File: src/rtl/serial_pkg.sv
// serial_pkg: shared constants for the serial device (receiver, transmitter, FIFOs).
package serial_pkg;
    localparam int BYTE_W        = 8;
    localparam int RX_FIFO_DEPTH = 8;
endpackage

File: src/rtl/serial_rx_fifo_if.sv
// serial_rx_fifo_if: receiver-side capture and consumer read port of the receive FIFO.
interface serial_rx_fifo_if
    import serial_pkg::*;
#(
    parameter int DEPTH = RX_FIFO_DEPTH
);
    localparam int PTR_W = $clog2(DEPTH);
    logic [BYTE_W-1:0] rx_data;
    logic              rx_finished;
    logic              rd_en;
    logic              clr_overflow;
    logic [BYTE_W-1:0] rd_data;
    logic              empty;
    logic              full;
    logic [PTR_W:0]    count;
    logic              overflow;
    modport master (
        output rx_data, rx_finished, rd_en, clr_overflow,
        input  rd_data, empty, full, count, overflow
    );
    modport slave (
        input  rx_data, rx_finished, rd_en, clr_overflow,
        output rd_data, empty, full, count, overflow
    );
endinterface

File: src/rtl/serial_rx_fifo_sync_fifo.sv
// sync_fifo: show-ahead synchronous FIFO with explicit count; a pop on a full queue frees room
// for a simultaneous push.
module sync_fifo #(
    parameter  int W     = 8,
    parameter  int DEPTH = 8,
    localparam int PTR_W = $clog2(DEPTH)
) (
    input  logic           clk,
    input  logic           reset,
    input  logic           push_i,
    input  logic           pop_i,
    input  logic [W-1:0]   wdata_i,
    output logic [W-1:0]   rdata_o,
    output logic           empty_o,
    output logic           full_o,
    output logic [PTR_W:0] count_o
);
    logic [W-1:0]     mem_q [DEPTH];
    logic [PTR_W-1:0] wr_ptr_q, wr_ptr_d, rd_ptr_q, rd_ptr_d;
    logic [PTR_W:0]   count_q, count_d;
    logic             pop, wr;

    assign empty_o = count_q == '0;
    assign full_o  = count_q == (PTR_W+1)'(DEPTH);
    assign count_o = count_q;
    assign rdata_o = empty_o ? '0 : mem_q[rd_ptr_q];

    always_comb begin
        pop      = pop_i & ~empty_o;
        wr       = push_i & (~full_o | pop);
        wr_ptr_d = wr_ptr_q + PTR_W'(wr);
        rd_ptr_d = rd_ptr_q + PTR_W'(pop);
        count_d  = count_q + (PTR_W+1)'(wr) - (PTR_W+1)'(pop);
    end

    always_ff @(posedge clk) begin
        if (!reset) begin
            wr_ptr_q <= '0;
            rd_ptr_q <= '0;
            count_q  <= '0;
        end else begin
            wr_ptr_q <= wr_ptr_d;
            rd_ptr_q <= rd_ptr_d;
            count_q  <= count_d;
        end
    end

    always_ff @(posedge clk) begin
        if (reset && wr) mem_q[wr_ptr_q] <= wdata_i;
    end
endmodule

File: src/rtl/serial_rx_fifo.sv
// serial_rx_fifo: captures a byte on each rising edge of the receiver's finished level and
// queues it; drops bytes into a sticky overflow flag since the receiver cannot be stalled.
module serial_rx_fifo
    import serial_pkg::*;
#(
    parameter int DEPTH = RX_FIFO_DEPTH
) (
    input logic             clk,
    input logic             reset,
    serial_rx_fifo_if.slave bus
);
    logic fin_q, push, drop;
    logic overflow_q, overflow_d;

    // fin_q resets high so a receiver idling with finished asserted does not push.
    always_comb begin
        push       = bus.rx_finished & ~fin_q;
        drop       = push & bus.full & ~bus.rd_en;
        overflow_d = drop | (overflow_q & ~bus.clr_overflow);
    end

    always_ff @(posedge clk) begin
        if (!reset) begin
            fin_q      <= 1'b1;
            overflow_q <= 1'b0;
        end else begin
            fin_q      <= bus.rx_finished;
            overflow_q <= overflow_d;
        end
    end

    assign bus.overflow = overflow_q;

    sync_fifo #(.W(BYTE_W), .DEPTH(DEPTH)) u_fifo (
        .clk     (clk),
        .reset   (reset),
        .push_i  (push),
        .pop_i   (bus.rd_en),
        .wdata_i (bus.rx_data),
        .rdata_o (bus.rd_data),
        .empty_o (bus.empty),
        .full_o  (bus.full),
        .count_o (bus.count)
    );
endmodule

File: src/flat_wrapper.sv
// flat-port wrapper written by rule: the top's interface ports become plain ports
module serial_rx_fifo_flat import serial_pkg::*;
#(
    parameter int DEPTH = RX_FIFO_DEPTH
)
  (clk, reset, bus_rx_data, bus_rx_finished, bus_rd_en, bus_clr_overflow, bus_rd_data, bus_empty, bus_full, bus_count, bus_overflow);
  serial_rx_fifo_if #(.DEPTH(DEPTH)) bus_i ();
  input logic clk;
  input logic reset;
  input wire logic [$bits(bus_i.rx_data)-1:0] bus_rx_data;
  input wire logic [$bits(bus_i.rx_finished)-1:0] bus_rx_finished;
  input wire logic [$bits(bus_i.rd_en)-1:0] bus_rd_en;
  input wire logic [$bits(bus_i.clr_overflow)-1:0] bus_clr_overflow;
  output wire logic [$bits(bus_i.rd_data)-1:0] bus_rd_data;
  output wire logic [$bits(bus_i.empty)-1:0] bus_empty;
  output wire logic [$bits(bus_i.full)-1:0] bus_full;
  output wire logic [$bits(bus_i.count)-1:0] bus_count;
  output wire logic [$bits(bus_i.overflow)-1:0] bus_overflow;
  assign bus_i.rx_data = bus_rx_data;
  assign bus_i.rx_finished = bus_rx_finished;
  assign bus_i.rd_en = bus_rd_en;
  assign bus_i.clr_overflow = bus_clr_overflow;
  assign bus_rd_data = bus_i.rd_data;
  assign bus_empty = bus_i.empty;
  assign bus_full = bus_i.full;
  assign bus_count = bus_i.count;
  assign bus_overflow = bus_i.overflow;
  serial_rx_fifo #(.DEPTH(DEPTH)) u_core (.clk(clk), .reset(reset), .bus(bus_i));
endmodule
File: config.mk
export PLATFORM = ihp-sg13g2
export DESIGN_NAME = serial_rx_fifo_flat
export DESIGN_NICKNAME = d
export VERILOG_FILES = /design/src/rtl/serial_pkg.sv /design/src/rtl/serial_rx_fifo_if.sv /design/src/rtl/serial_rx_fifo_sync_fifo.sv /design/src/rtl/serial_rx_fifo.sv /design/src/flat_wrapper.sv
export SDC_FILE = /design/constraint.sdc
export NUM_CORES = 1
export LEC_CHECK = 0
export BUFFER_PORTS_ARGS = -buffer_cell sg13g2_buf_2
export CAP_MARGIN = 5
export CORE_ASPECT_RATIO = 0.7
export CORE_MARGIN = 17
export CORE_UTILIZATION = 34
export DETAILED_ROUTE_END_ITERATION = 10
export PLACE_DENSITY_LB_ADDON = 0.2
export SLEW_MARGIN = 10
export SYNTH_ARGS = -nofsm -noshare
export SYNTH_HDL_FRONTEND = slang
export SYNTH_HIERARCHICAL = 1
export SYNTH_SLANG_ARGS = --single-unit
File: constraint.sdc
create_clock -name clk -period 1.21 [get_ports clk]
set_clock_uncertainty 0.05 [all_clocks]
set_input_delay 0.363 -clock clk [delete_from_list [all_inputs] [get_ports clk]]
set_output_delay 0.363 -clock clk [all_outputs]
set_load 0.01 [all_outputs]
==> flow_summary.ini <==
[outcome]
outcome = finished with violations
violations = fanout limit, setup timing

[finish]
design_area_mm2 = 0.00919
fillers = 1096
layout.nets = 510
final_core_util = 0.478
drive_above_1_share = 0.212
diodes = 0
stdcell_count = 499
area_delta_synth_final_pct = 33.7

[power_and_ir_drop]
total_power_w = 0.00727
power.density_mw_per_mm2 = 791
cellLeakagePower_nw = 698
ir_drop_mv = 7.96

[timing]
maxSlewHeadroom = 0.930
worstMarginPinSlew_ns = 0.176
rsz0062_at_grt = yes
finalCritPeriodShare = 1.27
period_minus_slack_ns = 1.53
setup_slack_ns = -0.323
drv_fanout = 1
report.final.setup_viol = 52
hold_viol_final = 0
timing.hold.ws_ns = 0.184
fmax_mhz = 652
slew_violations = 0

[floorplanning]
die_w_um = 204
die_y_um = 153
dieArea_mm2 = 0.0312
io_pins = 28
n_tap_cell = 0
start_util = 0.358
rows = 30
core_area_mm2 = 0.0192

[global_routing]
use_metal4 = 0
grt_pass1_vias = 2948
grt_use_total = 0.0582
grt-ovfl-total = 0
grt_pass1_wl_um = 19700
antenna_found_initial = 0
grt.metal2_usage = 0.130
grt_max_degree = 17
grt_use_metal3 = 0.105
top_usage_layer = Metal2

[placed_design]
portBuffers = 27
place_hpwl_um = 9030
placedCellCount = 466
gp_congestion = 0.455
placed_area_mm2 = 0.00804

[cts]
clk_pin_slew_ns = 0.03
worst_skew_pair.late_latency_ns = 0.30
root_buffer = buf_8
cts_buffers = 17
cts_max_level = 4
cts.sinks = 76
cts_tree = done
cts.path.max_buffers = 2

[setup_path]
critPathMaxFanout = 8
worstPathRequired_ns = 0.80
max_stage_delay_ns = 0.21
critPathTopFamily = buffers and inverters
path_class = reg2out
crit_arrival_ns = 1.12
end_kind = primary output
crit_path_start_kind = flop
path_cells = buf_8, buf_16, nand2b_1, o21ai_1, a22oi_1, and3_1, buf_2
cp_num_buf_inv = 3
crit_slowest_cell = dfrbpq_2

[synth]
avgSynthCellArea_um2 = 20.8
synthCells = 331
yosys_register_bits = 76
yosys_warnings = 5
synth.distinct_cells = 31
netlist_area_mm2 = 0.00687
ys_seq_area_frac = 0.542

[drt]
num_vias = 2700
dr.pass1.iters = 4
finalWirelength_um = 12700
drtAntennaViolNets = 0
drtIter0Drc = 108
post-route-drc-count = 0
wl_per_cell_um = 25.5
drt-vias-per-instance = 5.41

[flow_run]
drv_cap = 0

[hold_path]
hold_class = in2reg
-- routing by layer --
metal | wire (µm) | part of all wire
Metal3 | 6460 | 0.51
Metal2 | 6180 | 0.49
Metal5 | 0 | 0
Metal4 | 95 | 0.0075
-- timing repair --
item / in CTS / in global routing
hold buffers: 0 / 0
pin swaps: 23 / 10
setup buffers: 10 / 2
setup endpoints to repair: 45 / 79
gates resized for setup: 28 / 12
-- state kept, by name, summed over array words and instances (netlist names) --
name                    count
u_core/u_fifo/mem_q        64
u_core/u_fifo/count_o       4
u_core/bus.overflow         1
u_core/fin_q                1
u_core/u_fifo/rd_ptr_q      3
u_core/u_fifo/wr_ptr_q      3
-- cell usage in the layout (no fill, tap or decap), types with 5 or more instances in the layout --
master and n:
buf_16 19, mux2_2 9, nand2b_1 37, buf_1 33, nor2b_2 5, and2_1 6
buf_8 26, dfrbpq_1 69, a22oi_1 17, nand3_1 8, mux2_1 58, dfrbpq_2 7
buf_2 30, o21ai_1 36, nor2_1 11, and3_1 9, tiehi 76, inv_1 8
-- synthesized netlist by cell type --
cell type	instances	area (µm²)
o21ai_1	36	327
nor2b_2	2	25.4
and2_1	7	63.5
nor4_1	1	10.9
mux2_1	58	1050
dfrbpq_1	76	3720
a221oi_1	1	14.5
or2_1	1	9.07
nor3_1	1	9.07
nand2_1	6	43.5
nand3_1	8	72.6
and4_1	1	14.5
nor2b_1	4	36.3
nand2b_1	37	336
buf_1	7	50.8
buf_4	1	14.5
or4_2	1	16.3
inv_1	5	27.2
xor2_1	2	29.0
mux2_2	9	180
a21oi_1	4	36.3
nand4_1	3	32.7
xnor2_1	2	29.0
nor2_1	11	79.8
a22oi_1	17	184
nor3_2	1	16.3
buf_2	5	45.4
tiehi	2	14.5
buf_8	9	212
and3_1	9	114
nand3b_1	4	50.8
-- power by group --
part / total, W / switching (W) / internal [W]
clock network: 0.00283 / 0.000846 / 0.00199
registers: 0.00363 / 0.0000511 / 0.00358
logic: 0.000814 / 0.000362 / 0.000452
-- kinds of logic (layout without fill, tap and decap cells) --
logic type,after synthesis,in the layout,share of synthesized area
simple gates,97,97,0.135
buf+inv,27,121,0.0510
other cells,2,76,0.00211
flops,76,76,0.542
compound gates,58,58,0.0818
xor+xnor,4,4,0.00845
mux,67,67,0.179
-- area by class of cell --
| class | count | area, µm² | share of cell area |
|---|---|---|---|
| Clock inverter | 4 | 21.8 | 0.00237 |
| Clock buffer | 17 | 749 | 0.0815 |
| Timing Repair Buffer | 95 | 1300 | 0.141 |
| Tie cell | 76 | 552 | 0.0600 |
| Inverter | 5 | 32.7 | 0.00355 |
| Sequential cell | 76 | 3740 | 0.407 |
| Multi-Input combinational cell | 226 | 2800 | 0.305 |
-- path summary, 6_finish.rpt --
| path | startpoint | end | slack, ns | cells after the start |
|---|---|---|---|---|
| worst max-delay path | u_core/u_fifo/rd_ptr_q[0]$_SDFF_PN0_ | bus_rd_data[1] | -0.32 | 7 |
| worst min register to register | u_core/u_fifo/mem_q[3][7]$_DFFE_PP_ | u_core/u_fifo/mem_q[3][7]$_DFFE_PP_ | 0.26 | 1 |
| worst min-delay path | bus_rx_finished | u_core/fin_q$_SDFF_PN1_ | 0.18 | 2 |
| worst max register to register | u_core/u_fifo/count_o[2]$_SDFF_PN0_ | u_core/u_fifo/mem_q[6][3]$_DFFE_PP_ | -0.08 | 9 |
-- per-stage QoR --
stage          setup WS (ns)  TNS, ns
2_1_floorplan        -0.0694    -1.27
3_3_place_gp          -0.245    -7.01
6_report              -0.323    -4.30
4_1_cts               -0.331    -6.00
5_1_grt               -0.415    -9.20
3_5_place_dp          -0.262    -7.54
-- worst register-to-register path, stage by stage (launching register included) --
cell and delay [ns]:
dfrbpq_2 0.19, buf_8 0.07, nor3_2 0.13, buf_1 0.10
nand3b_1 0.10, buf_2 0.11, buf_1 0.07, nand4_1 0.06
buf_8 0.11, mux2_2 0.18
Power figures use the tool's default switching activity.
